[src/rtl/tt_pipe_adder_acc_if.sv]
// Valid/ready bundle for tt_pipe_adder_acc: operand request channel and result channel.
interface tt_pipe_adder_acc_if #(
    parameter int WIDTH = 4,
    parameter int GUARD = 4
);
    localparam int RW = WIDTH + GUARD;

    logic             in_valid;
    logic             in_ready;
    logic [WIDTH-1:0] in_a;
    logic [WIDTH-1:0] in_b;
    logic [1:0]       in_op;
    logic             out_valid;
    logic             out_ready;
    logic [RW-1:0]    out_result;
    logic             out_neg;
    logic             out_ovf;
    logic             acc_ovf_sticky;

    modport master (
        output in_valid, in_a, in_b, in_op, out_ready,
        input  in_ready, out_valid, out_result, out_neg, out_ovf, acc_ovf_sticky
    );

    modport slave (
        input  in_valid, in_a, in_b, in_op, out_ready,
        output in_ready, out_valid, out_result, out_neg, out_ovf, acc_ovf_sticky
    );
endinterface

[src/rtl/tt_pipe_adder_acc.sv]
// Two-stage pipelined add/sub/accumulate unit with valid/ready on both sides,
// running accumulator, optional saturation and a sticky accumulator-overflow flag.
module tt_pipe_adder_acc #(
    parameter int WIDTH = 4,
    parameter int GUARD = 4,
    parameter bit SAT   = 1'b0
) (
    input  logic               clk,
    input  logic               rst,
    tt_pipe_adder_acc_if.slave bus
);
    localparam int RW = WIDTH + GUARD;

    typedef enum logic [1:0] {
        OP_ADD = 2'b00,
        OP_SUB = 2'b01,
        OP_ACC = 2'b10,
        OP_CLR = 2'b11
    } op_e;

    logic [WIDTH-1:0] s1_a;
    logic [WIDTH-1:0] s1_b;
    op_e              s1_op;
    logic             s1_valid;

    logic [RW-1:0]    s2_result;
    logic             s2_neg;
    logic             s2_ovf;
    logic             s2_valid;

    logic [RW-1:0]    acc;
    logic             sticky;

    logic             s2_load;
    logic             accept;
    logic [RW-1:0]    a_ext;
    logic [RW-1:0]    b_ext;
    logic [RW:0]      acc_sum;
    logic [RW-1:0]    nxt_result;
    logic [RW-1:0]    nxt_acc;
    logic             nxt_neg;
    logic             nxt_ovf;
    logic             nxt_sticky;

    // S1 drains into S2 whenever S2 is empty or being consumed; S1 refills in the same edge.
    assign s2_load      = s1_valid && (!s2_valid || bus.out_ready);
    assign bus.in_ready = !s1_valid || s2_load;
    assign accept       = bus.in_valid && bus.in_ready;

    assign a_ext   = RW'(s1_a);
    assign b_ext   = RW'(s1_b);
    assign acc_sum = {1'b0, acc} + {1'b0, a_ext};

    always_comb begin
        nxt_result = '0;
        nxt_neg    = 1'b0;
        nxt_ovf    = 1'b0;
        nxt_acc    = acc;
        nxt_sticky = sticky;
        case (s1_op)
            OP_ADD: nxt_result = a_ext + b_ext;
            OP_SUB: begin
                nxt_result = a_ext - b_ext;
                nxt_neg    = (s1_a < s1_b);
            end
            OP_ACC: begin
                nxt_ovf    = acc_sum[RW];
                nxt_acc    = (acc_sum[RW] && SAT) ? '1 : acc_sum[RW-1:0];
                nxt_result = nxt_acc;
                nxt_sticky = sticky | acc_sum[RW];
            end
            OP_CLR: begin
                nxt_acc    = '0;
                nxt_sticky = 1'b0;
            end
            default: ;
        endcase
    end

    always_ff @(posedge clk or posedge rst) begin
        if (rst) begin
            s1_valid <= 1'b0;
            s1_a     <= '0;
            s1_b     <= '0;
            s1_op    <= OP_ADD;
        end else if (accept) begin
            s1_valid <= 1'b1;
            s1_a     <= bus.in_a;
            s1_b     <= bus.in_b;
            s1_op    <= op_e'(bus.in_op);
        end else if (s2_load) begin
            s1_valid <= 1'b0;
        end
    end

    // acc/sticky commit together with S2 so back-to-back ACCs see the previous result.
    always_ff @(posedge clk or posedge rst) begin
        if (rst) begin
            s2_valid  <= 1'b0;
            s2_result <= '0;
            s2_neg    <= 1'b0;
            s2_ovf    <= 1'b0;
            acc       <= '0;
            sticky    <= 1'b0;
        end else if (s2_load) begin
            s2_valid  <= 1'b1;
            s2_result <= nxt_result;
            s2_neg    <= nxt_neg;
            s2_ovf    <= nxt_ovf;
            acc       <= nxt_acc;
            sticky    <= nxt_sticky;
        end else if (bus.out_ready) begin
            s2_valid  <= 1'b0;
        end
    end

    assign bus.out_valid      = s2_valid;
    assign bus.out_result     = s2_result;
    assign bus.out_neg        = s2_neg;
    assign bus.out_ovf        = s2_ovf;
    assign bus.acc_ovf_sticky = sticky;
endmodule

[src/flat_wrapper.sv]
// flat-port wrapper written by rule: the top's interface ports become plain ports
module tt_pipe_adder_acc_flat 
#(
    parameter int WIDTH = 4,
    parameter int GUARD = 4,
    parameter bit SAT   = 1'b0
)
  (clk, rst, bus_in_valid, bus_in_a, bus_in_b, bus_in_op, bus_out_ready, bus_in_ready, bus_out_valid, bus_out_result, bus_out_neg, bus_out_ovf, bus_acc_ovf_sticky);
  tt_pipe_adder_acc_if #(.WIDTH(WIDTH), .GUARD(GUARD)) bus_i ();
  input  logic clk;
  input  logic rst;
  input wire logic [$bits(bus_i.in_valid)-1:0] bus_in_valid;
  input wire logic [$bits(bus_i.in_a)-1:0] bus_in_a;
  input wire logic [$bits(bus_i.in_b)-1:0] bus_in_b;
  input wire logic [$bits(bus_i.in_op)-1:0] bus_in_op;
  input wire logic [$bits(bus_i.out_ready)-1:0] bus_out_ready;
  output wire logic [$bits(bus_i.in_ready)-1:0] bus_in_ready;
  output wire logic [$bits(bus_i.out_valid)-1:0] bus_out_valid;
  output wire logic [$bits(bus_i.out_result)-1:0] bus_out_result;
  output wire logic [$bits(bus_i.out_neg)-1:0] bus_out_neg;
  output wire logic [$bits(bus_i.out_ovf)-1:0] bus_out_ovf;
  output wire logic [$bits(bus_i.acc_ovf_sticky)-1:0] bus_acc_ovf_sticky;
  assign bus_i.in_valid = bus_in_valid;
  assign bus_i.in_a = bus_in_a;
  assign bus_i.in_b = bus_in_b;
  assign bus_i.in_op = bus_in_op;
  assign bus_i.out_ready = bus_out_ready;
  assign bus_in_ready = bus_i.in_ready;
  assign bus_out_valid = bus_i.out_valid;
  assign bus_out_result = bus_i.out_result;
  assign bus_out_neg = bus_i.out_neg;
  assign bus_out_ovf = bus_i.out_ovf;
  assign bus_acc_ovf_sticky = bus_i.acc_ovf_sticky;
  tt_pipe_adder_acc #(.WIDTH(WIDTH), .GUARD(GUARD), .SAT(SAT)) u_core (.clk(clk), .rst(rst), .bus(bus_i));
endmodule
[config.mk]
export PLATFORM = asap7
export DESIGN_NAME = tt_pipe_adder_acc_flat
export DESIGN_NICKNAME = d
export VERILOG_FILES = /design/src/rtl/tt_pipe_adder_acc_if.sv /design/src/rtl/tt_pipe_adder_acc.sv /design/src/flat_wrapper.sv
export SDC_FILE = /design/constraint.sdc
export NUM_CORES = 1
export LEC_CHECK = 0
export BUFFER_PORTS_ARGS = -buffer_cell BUFx4_ASAP7_75t_R
export CORE_MARGIN = 1
export CORE_UTILIZATION = 35
export CORNER = BC
export CTS_CLUSTER_DIAMETER = 5
export CTS_CLUSTER_SIZE = 40
export DETAILED_ROUTE_END_ITERATION = 8
export GPL_TIMING_DRIVEN = 1
export PLACE_DENSITY = 0.54
export SLEW_MARGIN = 5
export SYNTH_ARGS = -nofsm -noshare
export SYNTH_HDL_FRONTEND = slang
export SYNTH_SLANG_ARGS = --single-unit
[constraint.sdc]
# times in ps, capacitances in fF
create_clock -name clk -period 435 [get_ports clk]
set_clock_uncertainty 5 [all_clocks]
set_input_delay 87 -clock clk [delete_from_list [all_inputs] [get_ports clk]]
set_output_delay 87 -clock clk [all_outputs]
set_load 0.5 [all_outputs]
==> results.txt, run 1 <==
* Starting utilization of the core area: 36.5%
- After the first detailed-routing iteration, the DRC count stood at 39.
- In this run the mean area of a mapped cell was about 0.15 µm².
- From synthesis to final layout, the design area changed by 21.0%.
- Slowest stage delay, CP: between 50 and 60 ps
* Worst Reg2Reg Path Length in Cells: 7
* Number of instances resized during post-cts repair: 0
- The final layout contains routed wiring with a total length of ~480 µm.
* Height of the die: 10.7 µm
- Std cell rows: 31
- After Yosys synthesis, full adders, half adders and majority gates account for under 10% of the synthesized area.
* Buffer levels on the longest clock path: 2
- Design internal power: between 0.2 and 0.25 mW
* Overall power of the completed layout: between 0.3 and 0.4 mW
* Post-place setup slack: 165 ps
- STA classifies the critical path endpoint as a flop.
* Worst Tran Pin Value: ~190 ps
- The number of endpoints with negative hold slack in the final report is 0.
- Routability-driven placement finished with a final weighted congestion of between 0.5 and 0.6.
- Summing every instance area after synthesis gives between 20 and 30 µm².
- Horizontal extent of the die: roughly 11 µm
- Layout Cells excl Fill: 298
- Number of nets in the layout: ~260
- The count of nets left with antenna violations once routing finished came out at 0.
- Across all layers, the routed design uses between 1,500 and 2,000 vias.
* Clock-pin slew of the registers on the worst-case setup and hold paths: ~20 ps
- Sequential elements use 44.5% of the synthesized area.
- Cells fill between 40% and 50% of the core in the end.
- The floorplan step defined a die boundary enclosing 114 µm².
- For this run, the top clock speed supported by timing is around 3600 MHz.
- Dividing the detail-routed wire length by the instance count gives between 1.5 and 2 µm.
- Net switching is 34.9% of the power.
* TritonCTS clock tree: built
* Number of iterations in the first detailed-routing pass: 4
- Maximum level of the CTS H-tree: 2
* Gate Count Post-Synth: around 180
* Compound-cell area share of the yosys netlist: 23.4%
* Maximum resistive drop on vdd: 1.81 mV
- Among all stages on the critical path, the largest delay is contributed by DFFASRHQNx1_ASAP7_75t_R.
- Post-layout worst setup margin: 160 ps
* RSZ-0062 raised after global routing: false
- The number of buffers and inverters on the critical path is 1.
- After Yosys synthesis, XOR and XNOR cells account for slightly below 7% of the synthesized area.
- For this run, the total global-route usage over all layers was measured as ~5.5%.
* Distinct cell type count after synthesis: 30
* Ratio of cells with drive above 1 in the final layout: between 30 and 40%
- The first global-routing pass estimated roughly 800 µm of wire.
- The finished cells cover 31.9 µm².
* Headroom to the max-slew limit: about two fifths
* Post-CTS Setup Repair Bufs: 0
- Number of max-slew violations in the final report: 0
- DRC violation count after routing: 0
* Worst Setup Start Kind: flop
- For this design the total switching power over the nets is between 0.1 and 0.15 mW.
- For this run, the number of Yosys warnings is 1.
- Cell mode on critical path: OR3x2_ASAP7_75t_R
* Outcome: finished, final reports clean
- For the worst setup path, the data arrival time is 292 ps.
- Total half-perimeter wirelength after legalization and detailed placement: about 360 µm
- The number of hold buffers added after CTS was 0.
- Clock Latency Late Sink: roughly 36 ps
- Max-cap violations in this run came to 0.
- Worst path cell trace: INVx1 > FAx1 > OA22x2 > AO221x2 > OR3x2 > OR3x2 > OAI22x1
- Final Setup Violations: 0
- Residual overflow from global routing: 0
- For the worst setup path, the data required time is around 450 ps.
- Adding up every negative setup slack in the final design gives 0 ps.
* CP max FO: 6
* Port-buffer cells: 26
* Fraction of power consumed by sequential logic: between 40% and 50%
* Period utilization: 63.2%
- The via count of the first global-routing pass is 1,681.
- Basic-gate share of the synthesized area counting and, or, nand and nor cells: between 10% and 20%
- Via density per instance: about 6
* Hold Path Class: reg2reg
- Cell at the root of the clock tree: BUFx2_ASAP7_75t_R
* Worst Hold Depth: 1
- The synthesized design contains 31 register bits.
- Floorplan Core Area: approximately 72 µm²
* Most frequent cells in the layout: 33 x INVx1_ASAP7_75t_R, 31 x DFFASRHQNx1_ASAP7_75t_R, 31 x TIEHIx1_ASAP7_75t_R
- Tmin final: roughly 270 ps
- For this design the static power due to leakage is 15.4 nW.
- Top-level port count: 27
- Hold is met by between 30 and 40 ps.
- Per report_power, the clock group accounts for 14.1% of the total.
- Final antenna diode count: 0
- The critical path crosses 7 cells after its start point.
- In this run the power density over the cells is 11,400 nW/µm².
- Family of cells with the greatest summed delay on the critical path: compound AO/OA/AOI/OAI gates
- The share of total power dissipated in combinational logic is 45.4%.
- Summing all placed instances gives a cell area of ~32 µm².
* Main combinational cell family by area after synthesis: compound AO/OA/AOI/OAI gates
- Number of clock sinks seen by CTS: 31
- Num CTS Buffers: 5
* Commonest non-fill, non-tap cell in the layout: INVx1_ASAP7_75t_R
- CP Class: reg2reg
* Pin count of the biggest net entering global routing: 32
- Cell count after placement: 292
-- kinds of logic after synthesis --
family	count (synthesis)
buf+inv	40
xor+xnor	11
compound gates	56
other cells	1
fa+ha+maj	9
flops	31
simple gates	33
-- worst reg2reg max path, stage by stage (launching register included) --
cell and delay, ps:
DFFASRHQNx1_ASAP7_75t_R 55, INVx1_ASAP7_75t_R 30, FAx1_ASAP7_75t_R 40, OA22x2_ASAP7_75t_R 28, AO221x2_ASAP7_75t_R 32, OR3x2_ASAP7_75t_R 31
OR3x2_ASAP7_75t_R 29, OAI22x1_ASAP7_75t_R 11
-- path summary, 6_finish.rpt --
path | from | slack (ps) | end
worst max-delay path | u_core.s1_a[1]$_DFFE_PP0P_ | 160 | u_core.bus.out_ovf$_DFFE_PP0P_
worst min-delay path | u_core.bus.out_ovf$_DFFE_PP0P_ | 34 | u_core.bus.out_ovf$_DFFE_PP0P_
worst max register to register | u_core.s1_a[1]$_DFFE_PP0P_ | 160 | u_core.bus.out_ovf$_DFFE_PP0P_
worst min register to register | u_core.bus.out_ovf$_DFFE_PP0P_ | 34 | u_core.bus.out_ovf$_DFFE_PP0P_
max in group asynchronous | rst | 298 | u_core.s1_op[0]$_DFFE_PP0P_
min in group asynchronous | rst | 98 | u_core.bus.out_result[0]$_DFFE_PP0P_
-- area by class of cell --
| cell class | count | area, µm² |
|---|---|---|
| Timing Repair Buffer | 26 | 2.65 |
| Inverter | 33 | 1.44 |
| Tie cell | 31 | 1.36 |
| Sequential cell | 31 | 11.8 |
| Clock buffer | 6 | 0.437 |
| Multi-Input combinational cell | 109 | 12.5 |
| Tap cell | 62 | 1.81 |
| Fill cell | 397 | 40.4 |
-- state kept, by name, summed over array words and instances (netlist names) --
name	count
u_core.bus.out_result	8
u_core.s1_a	4
u_core.bus.acc_ovf_sticky	1
u_core.s1_valid	1
u_core.s1_b	4
u_core.acc	8
u_core.bus.out_valid	1
u_core.bus.out_neg	1
u_core.s1_op	2
u_core.bus.out_ovf	1
-- cells in the mapped netlist --
cell type                instances  area, µm²
INVx1_ASAP7_75t_R               33       1.44
DFFASRHQNx1_ASAP7_75t_R         31       11.8
AO21x1_ASAP7_75t_R              22       1.92
OA21x2_ASAP7_75t_R              11       1.12
XNOR2x2_ASAP7_75t_R              8       1.28
AND2x2_ASAP7_75t_R               7      0.612
AO221x1_ASAP7_75t_R              7       1.02
NAND2x1_ASAP7_75t_R              7      0.612
AND3x1_ASAP7_75t_R               5      0.437
BUFx2_ASAP7_75t_R                5      0.365
FAx1_ASAP7_75t_R                 5       1.02
AO22x1_ASAP7_75t_R               4      0.525
MAJx2_ASAP7_75t_R                4      0.525
NOR2x1_ASAP7_75t_R               4      0.350
AND4x1_ASAP7_75t_R               3      0.306
OA211x2_ASAP7_75t_R              3      0.350
OR3x2_ASAP7_75t_R                3      0.306
AOI22x1_ASAP7_75t_R              2      0.292
BUFx6f_ASAP7_75t_R               2      0.292
OAI21x1_ASAP7_75t_R              2      0.233
OAI22x1_ASAP7_75t_R              2      0.292
OR3x1_ASAP7_75t_R                2      0.175
XOR2x2_ASAP7_75t_R               2      0.321
AO221x2_ASAP7_75t_R              1      0.160
AOI21x1_ASAP7_75t_R              1      0.117
OA22x2_ASAP7_75t_R               1      0.146
OR2x2_ASAP7_75t_R                1     0.0875
OR4x1_ASAP7_75t_R                1      0.102
TIEHIx1_ASAP7_75t_R              1     0.0437
XNOR2x1_ASAP7_75t_R              1      0.175
-- power by group through the flow --
stage / sequential [mW] / combinational (mW) / clock [mW]
finish: 0.148 / 0.166 / 0.0517
global route: 0.150 / 0.175 / 0.0564
CTS: 0.148 / 0.167 / 0.0538
detailed placement: 0.151 / 0.167 / 0
global placement: 0.151 / 0.166 / 0
floorplan: 0.144 / 0.141 / 0
-- metal layers --
metal / wire [µm] / track usage [%]
M6: 0 / 0
M4: 34 / 2.34
M3: 226 / 10.4
M2: 201 / 12.4
M5: 14 / 1.73
M7: 0 / 0
No activity file was read; power rests on OpenSTA's default activity.
==> run 2: changes to the inputs <==
--- a/config.mk
+++ b/config.mk
@@ -5,6 +5,7 @@
 export SDC_FILE = /design/constraint.sdc
 export NUM_CORES = 1
 export LEC_CHECK = 0
+export ABC_AREA = 1
 export BUFFER_PORTS_ARGS = -buffer_cell BUFx4_ASAP7_75t_R
 export CORE_MARGIN = 1
 export CORE_UTILIZATION = 35
@@ -13,7 +14,7 @@
 export CTS_CLUSTER_SIZE = 40
 export DETAILED_ROUTE_END_ITERATION = 8
 export GPL_TIMING_DRIVEN = 1
-export PLACE_DENSITY = 0.54
+export PLACE_DENSITY = 0.55
 export SLEW_MARGIN = 5
 export SYNTH_ARGS = -nofsm -noshare
 export SYNTH_HDL_FRONTEND = slang
==> constraint.sdc (replaced) <==
# times in ps, capacitances in fF
create_clock -name clk -period 250 [get_ports clk]
set_clock_uncertainty 5 [all_clocks]
set_input_delay 50 -clock clk [delete_from_list [all_inputs] [get_ports clk]]
set_output_delay 50 -clock clk [all_outputs]
set_load 0.5 [all_outputs]
==> run 2 against run 1 <==
  * Setup slack lost 150 ps
  * Synthesized cell count grew 9.4%
  * Final cell count grew 9.1%
  * Non-clock buffer count grew 5
  * Sequential power grew 99%
  * Clock-buffer cell count grew 2
  * Die area grew 5.1%
  * Global-route usage shrank 0.40 points
  * Via count shrank 1.7%
  * Synthesized area grew 6.3%
  * Critical endpoint is now bus_in_ready
==> results.txt, run 2 <==
- CP Class: reg2out
- First-pass GRT wire length: ~780 µm
- Worst path cell trace: INVx3 > OA21x2 > INVx8 > NAND2x2 > BUFx4
- The commonest cells after synthesis are 36 x INVx1_ASAP7_75t_R, 31 x DFFASRHQNx1_ASAP7_75t_R, 26 x NOR2x1_ASAP7_75t_R, 14 x AOI21x1_ASAP7_75t_R, 11 x NAND2x1_ASAP7_75t_R.
* Critical path capture point type: output pin
- Synthesis produced a netlist whose cell count is between 150 and 200.
- Crit path max-delay cell type: DFFASRHQNx1_ASAP7_75t_R
- Number of nets in the layout: ~280
* Maximum resistive drop on vdd: 4.22 mV
* Leakage power figure: around 16 nW
* Synth top area share: 41.9%
- Worst Hold Depth: 2
* Outcome: finished, final reports clean
- The detailed router put a total of 202 µm of wire on M2.
- Floorplan Core Area: between 70 and 80 µm²
* TritonCTS clock tree: built
- Worst Reg2Reg Path Length in Cells: 8
- Tmin final: about 240 ps
- Across every metal layer, demand over resource in global routing totals under 10%.
- For this run, the top clock speed supported by timing is about 4200 MHz.
- After detailed routing, the average wire length per cell comes to 1.41 µm.
- Number of max-slew violations in the final report: 0
- During I/O placement, the number of pins put on the boundary was 27.
- Across all hold checks on the routed design, the worst slack comes to between 15 and 20 ps.
- Routability-driven placement finished with a final weighted congestion of approximately 0.52.
- RSZ-0062 raised after global routing: false
- For this run, the slowest stage of the critical path takes ~53 ps.
- Maximum level of the CTS H-tree: 2
- Proportion of synthesized chip area in sequential cells: a little over two fifths
* Pin count of the biggest net entering global routing: 32
- Residual overflow from global routing: 0
* Number of instances resized during post-cts repair: 0
* Cell with the most instances after synthesis: INVx1_ASAP7_75t_R
- Clock latency on the worst-skew pair, taken at its later pin, is 37 ps.
- Design internal power: a little over 0.5 mW
- DRC violation count after routing: 0
* Logic pwr share: about half
- Total half-perimeter wirelength after legalization and detailed placement: roughly 360 µm
- WP buf/inv: 3
- Cell Area, Synth: roughly 28 µm²
* Synth async-reset ratio: 100%
- Switch share: 38.5%
* Number of iterations in the first detailed-routing pass: 2
- Using the TritonRoute via totals, the vias-per-cell ratio works out to between 5 and 6.
* Height of the die: between 10 and 15 µm
* Clk network pwr share: between 15 and 20%
- Family of cells with the greatest summed delay on the critical path: flip-flops
- The routed layout has around 1,700 vias.
- The most critical setup path has its startpoint at u_core.s1_valid$_DFFE_PP0P_.
- Leaving out fill and tap cells, the most frequent cells in the layout are 36 x INVx1_ASAP7_75t_R, 31 x DFFASRHQNx1_ASAP7_75t_R, 31 x TIEHIx1_ASAP7_75t_R.
- The most used flip-flop cell after synthesis is DFFASRHQNx1_ASAP7_75t_R.
- Fraction of power consumed by sequential logic: a little over a third
* Cell at the root of the clock tree: BUFx2_ASAP7_75t_R
- Yosys attributes the largest share of cell area to DFFASRHQNx1_ASAP7_75t_R 42%, NOR2x1_ASAP7_75t_R 8.1%, AOI21x1_ASAP7_75t_R 5.8%, INVx1_ASAP7_75t_R 5.6%, AO21x2_ASAP7_75t_R 3.6%.
- Post-layout worst setup margin: about 11 ps
- In this run the tightest slew margin relative to its limit is between 70% and 80%.
* Die outline area: about 120 µm²
- The number of endpoints with negative hold slack in the final report is 0.
- Once the floorplan was initialized, standard cells occupied between 30% and 40% of the core.
- Average cell area after synthesis: 0.142 µm²
- At the worst endpoint, the arrival time is 184 ps.
- Post-place setup slack: between 20 and 25 ps
* CP max FO: 12
- Across the run, the number of max-cap violations was 0.
- Horizontal extent of the die: between 10 and 15 µm
* Port-buffer cells: 26
* Residual antenna-violating net count after detailed routing: 0
- Number of DRC markers in iteration 0: 15
- Startpoint of the tightest hold check path: bus_out_ready
- Once the clock tree was built, the setup fixing pass inserted 0 buffers.
- Std cell rows: 32
- The worst register-to-register path begins at u_core.s1_a[0]$_DFFE_PP0P_.
- Cell taking the most area after synthesis: DFFASRHQNx1_ASAP7_75t_R
* Period utilization: 95.6%
- Number of clock sinks seen by CTS: 31
* Number of buffers inserted by hold repair at cts: 0
* Worst Setup Start Kind: flop
- From synthesis to final layout, the design area changed by 22.3%.
* Terminus of the critical flop-to-flop path: u_core.acc[5]$_DFFE_PP0P_
- Via count of the first global-routing pass: 1,693
- Setup violations remaining at the end of the flow were counted as 0.
- Setup slack on the worst reg-to-reg path comes out at around 23 ps.
* PD cells: 24,000 nW/µm²
- The final layout contains routed wiring with a total length of around 460 µm.
- Worst Hold Path EP: u_core.bus.out_valid$_DFFE_PP0P_
- Commonest non-fill, non-tap cell in the layout: INVx1_ASAP7_75t_R
- Clock-pin slew of the registers on the worst-case setup and hold paths: about 22 ps
- No sink is reached through more buffers than the 2 on the longest clock path.
- In this run, CTS created clock tree buffers numbering 5.
* Switching power: around 0.32 mW
- Adding up every negative setup slack in the final design gives 0 ps.
- In this run, synthesis produced a sequential element count of 31.
- Sum of M4 wire segment lengths after detailed routing: 34 µm
* Worst Tran Pin Value: about 70 ps
- M3 wire length: about 210 µm
- For the worst setup path, the data required time is roughly 200 ps.
* Fill cells: 407
- Hold Path Class: in2reg
- Count of warnings emitted by yosys: 1
- Counting distinct cell types in the post-synthesis netlist gives 32.
- Final antenna diode count: 0
- In the final layout, the share of cells above drive strength 1 is 29.1%.
run 2: changes by cell type in the layout (fill, tap and decap cells not counted), sizes merged, moves of 7 or more:
cell | before | now
AO221 | 8 | 0
OA21 | 11 | 4
NOR2 | 4 | 26
BUF | 32 | 39
AOI21 | 1 | 14
run 2: metrics by stage:
| stage | util [%] | power [mW] | std cells | instance area [µm²] |
|---|---|---|---|---|
| after global placement | 43.6 | 0.705 | 317 | 33.6 |
| after global routing | 44.6 | 0.860 | 325 | 34.3 |
| after CTS | 44.6 | 0.831 | 325 | 34.3 |
| final | 44.6 | 0.823 | 325 | 34.3 |
| after floorplan | - | 0.627 | 228 | 29.4 |
| after detailed placement | 43.6 | 0.706 | 317 | 33.6 |
run 2: kinds of logic after synthesis:
logic type               after synthesis  synth area share, %
other                                  1                0.156
AND/OR/NAND/NOR                       52                 17.2
flip-flops                            31                 41.9
adder cells (fa/ha/maj)                7                 4.57
XOR/XNOR                               8                 4.57
AO/OA/AOI/OAI                         55                 22.6
buffers and inverters                 44                 9.04
run 2: power groups by stage:
stage | Sequential [mW] | Clock [mW] | Combinational [mW]
after CTS | 0.295 | 0.129 | 0.406
after floorplan | 0.292 | 0 | 0.335
final | 0.295 | 0.126 | 0.402
after global routing | 0.299 | 0.136 | 0.425
after detailed placement | 0.300 | 0 | 0.406
after global placement | 0.300 | 0 | 0.405
run 2: how the worst max path moves through the flow:
stage	end	slack, ps	depth (start not counted)
final	bus_in_ready	11	5
after global routing	bus_in_ready	2	5
after CTS	bus_in_ready	9	5
after detailed placement	u_core.acc[5]$_DFFE_PP0P_	24	8
after global placement	u_core.bus.out_result[5]$_DFFE_PP0P_	26	8
after floorplan	u_core.bus.out_result[5]$_DFFE_PP0P_	18	8
run 2: layout make-up:
type | instances | area [µm²] | share of cell area, %
timing repair buffer | 31 | 3.09 | 9.01
sequential | 31 | 11.8 | 34.2
clock buffer | 8 | 0.744 | 2.17
tap | 64 | 1.87 | 5.44
multi-input combinational | 122 | 13.7 | 40.0
tie | 31 | 1.36 | 3.95
inverter | 38 | 1.79 | 5.23
run 2: routing by layer:
| metal | GRT usage, % | share of wire, % | vias up |
|---|---|---|---|
| M1 | - | - | 709 |
| M2 | 11.9 | 44 | 945 |
| M3 | 9.12 | 46 | 54 |
| M4 | 2.43 | 7.4 | 12 |
| M5 | 1.55 | 2.4 | 0 |
| M6 | 0 | 0 | 0 |
| M7 | 0 | 0 | - |
run 2: worst reg2reg max path: cells and delay by family (launching register included):
family                     cells  stage delay (ps)
DFF                            1               59
xor gates and xnor gates       1               29
AOI/OAI and AO/OA              3               36
buffers and inverters          1               22
and+or+nand+nor                2               30
adders and majority gates      1               34
==> run 3: changes to the inputs <==
--- a/config.mk
+++ b/config.mk
@@ -14,7 +14,8 @@
 export CTS_CLUSTER_SIZE = 40
 export DETAILED_ROUTE_END_ITERATION = 8
 export GPL_TIMING_DRIVEN = 1
-export PLACE_DENSITY = 0.55
+export PLACE_DENSITY = 0.54
+export SKIP_CTS_REPAIR_TIMING = 1
 export SLEW_MARGIN = 5
 export SYNTH_ARGS = -nofsm -noshare
 export SYNTH_HDL_FRONTEND = slang
==> constraint.sdc (replaced) <==
# times in ps, capacitances in fF
create_clock -name clk -period 290 [get_ports clk]
set_clock_uncertainty 5 [all_clocks]
set_input_delay 58 -clock clk [delete_from_list [all_inputs] [get_ports clk]]
set_output_delay 58 -clock clk [all_outputs]
set_load 0.5 [all_outputs]
==> run 3 against run 2 <==
  * Combinational power is 15% lower
  * Setup slack improved by 21 ps
  * First-iteration DRC count increased to 2.6 times the previous value
  * Sequential share of layout area rose by 0.31 points
  * Via count up 3.3%
  * Critical path depth stayed put
  * Clock power is 11% lower
  * Highest routed layer unchanged
==> results.txt, run 3 (synthesis results as in run 2) <==
- In this run the number of H-tree levels came out at 2.
- The routed design could run at a clock period as short as about 260 ps.
- Worst Setup Start Kind: flop
- At the worst endpoint, the required time is around 230 ps.
- The die is ~11 µm wide.
- Fill cells: roughly 420
* Sequential cell area in the final layout: ~12 µm²
* Commonest non-fill, non-tap cell in the layout: INVx1_ASAP7_75t_R
- Setup TNS Final: 0 ps
- Residual overflow from global routing: 0
* Period utilization: between 80% and 90%
- Cell at the root of the clock tree: BUFx2_ASAP7_75t_R
- During I/O placement, the number of pins put on the boundary was 27.
- The first routing iteration left 39 violations.
* Total half-perimeter wirelength after legalization and detailed placement: between 300 and 400 µm
- Starting utilization of the core area: around 36%
- Port-buffer cells: 26
- The final layout contains about 280 nets.
- Headroom to the max-slew limit came out at between 60% and 70%.
- Final antenna diode count: 0
- Critical path capture point type: output pin
- Maximum clock rate: 3880 MHz
- First-pass GRT wire length: 803 µm
* CP max FO: 16
- Wire segments on M3 add up to about 220 µm in the final route.
* Number of clock sinks seen by CTS: 31
* Floorplan Core Area: 77.0 µm²
- Most frequent cells in the layout: 36 x INVx1_ASAP7_75t_R, 31 x DFFASRHQNx1_ASAP7_75t_R, 31 x TIEHIx1_ASAP7_75t_R
- In the final routing, the length of wire on M2 measures 212 µm.
- Via density per instance: ~5.5
- For this run, design rule violations remaining after detail routing come to 0.
- The longest clock path from root to sink contains 2 buffers.
- The highest metal layer carrying signal wires in the routed design is M5.
- Setup violations remaining at the end of the flow were counted as 0.
* Std cell rows: 32
* Crit path max-delay cell type: DFFASRHQNx1_ASAP7_75t_R
- TritonCTS built the clock tree.
* Number of iterations in the first detailed-routing pass: 4
- The tool flagged a number of max-cap violations equal to 0.
- The die covers roughly 120 µm².
- Clock-pin slew of the registers on the worst-case setup and hold paths: around 22 ps
- Endpoint arrival time on the critical path: around 190 ps
- The flow ran to the end, and the final reports show no timing, DRC or antenna violations.
- The multi-input combinational cells in the finished layout cover a total of approximately 14 µm².
- Hold Path Class: in2reg
- Ratio of cells with drive above 1 in the final layout: roughly 28%
- RSZ-0062 raised after global routing: false
- The die is approximately 11 µm tall.
- Via count of the first global-routing pass: 1,685
* Synth-to-Final Area Change: 21.3%
- Overall power of the completed layout: just over 0.7 mW
- For this design the ratio of total power to cell area is around 21,000 nW/µm².
- Maximum resistive drop on vdd: around 4.2 mV
- After detailed routing, the average wire length per cell comes to 1.48 µm.
* CP Class: reg2out
* Clock Latency Late Sink: around 38 ps
- Slowest stage delay, CP: 53 ps
- In this run, CTS created clock tree buffers numbering 5.
* Residual antenna-violating net count after detailed routing: 0
- Worst path cell trace: INVx3 > OA21x2 > INVx8 > NAND2x2 > BUFx4
* Via count: 1,777
- Leakage power figure: about 16 nW
* Worst Tran Pin Value: about 100 ps
- Wires add up to roughly 480 µm.
- The number of endpoints with negative hold slack in the final report is 0.
* Pin count of the biggest net entering global routing: 21
- Weighted congestion reported at the end of routability-driven placement: between 0.5 and 0.6
* Global routing usage summed across all routing layers: 5.17%
* Sum of M4 wire segment lengths after detailed routing: between 30 and 40 µm
- The final count of pins violating max slew came to 0.
## run 3: changes by cell type in the layout (fill, tap and decap cells not counted), sizes merged
cell	change
BUF	-4
## run 3: path summary, 6_finish.rpt
check,depth (start not counted),startpoint,slack [ps],end
max in group asynchronous,3,rst,175,u_core.acc[2]$_DFFE_PP0P_
worst min-delay path,2,bus_out_ready,23,u_core.bus.out_valid$_DFFE_PP0P_
worst min register to register,1,u_core.bus.acc_ovf_sticky$_DFFE_PP0P_,35,u_core.bus.acc_ovf_sticky$_DFFE_PP0P_
min in group asynchronous,2,rst,39,u_core.bus.out_valid$_DFFE_PP0P_
worst max register to register,8,u_core.s1_a[1]$_DFFE_PP0P_,42,u_core.bus.out_result[5]$_DFFE_PP0P_
worst max-delay path,5,u_core.s1_valid$_DFFE_PP0P_,32,bus_in_ready
## run 3: cell type report
class / count / share of cell area, %
Tap cell: 64 / 5.49
Clock buffer: 8 / 2.31
Timing Repair Buffer: 27 / 8.06
Sequential cell: 31 / 34.5
Tie cell: 31 / 3.99
Inverter: 38 / 5.27
Multi-Input combinational cell: 122 / 40.3
## run 3: worst max-delay path, delay by kind of cell, from the launching register on
kind                   cells  cell delay [ps]
buffers and inverters      3               46
AO/OA/AOI/OAI              1               42
flip-flops                 1               53
AND/OR/NAND/NOR            1               12
## run 3: where the power goes
part,switching (mW),internal (mW)
registers,0.0550,0.203
clock network,0.0539,0.0583
logic,0.165,0.175
## run 3: stage by stage
step	hold WS, ps	cells	setup WS (ps)	util (%)	instance area (µm²)
after floorplan	33.1	228	58.0	-	29.4
after global placement	34.4	313	48.4	43.2	33.2
after detailed placement	35.1	313	46.1	43.2	33.2
after CTS	22.3	321	31.2	44.2	34.0
after global routing	21.2	321	25.0	44.2	34.0
final	22.7	321	32.3	44.2	34.0
## run 3: per-layer routing
layer / vias up / track usage (%)
M1: 701 / -
M2: 1000 / 12.3
M3: 63 / 9.28
M4: 13 / 2.26
M5: 0 / 1.62
M6: 0 / 0
M7: - / 0
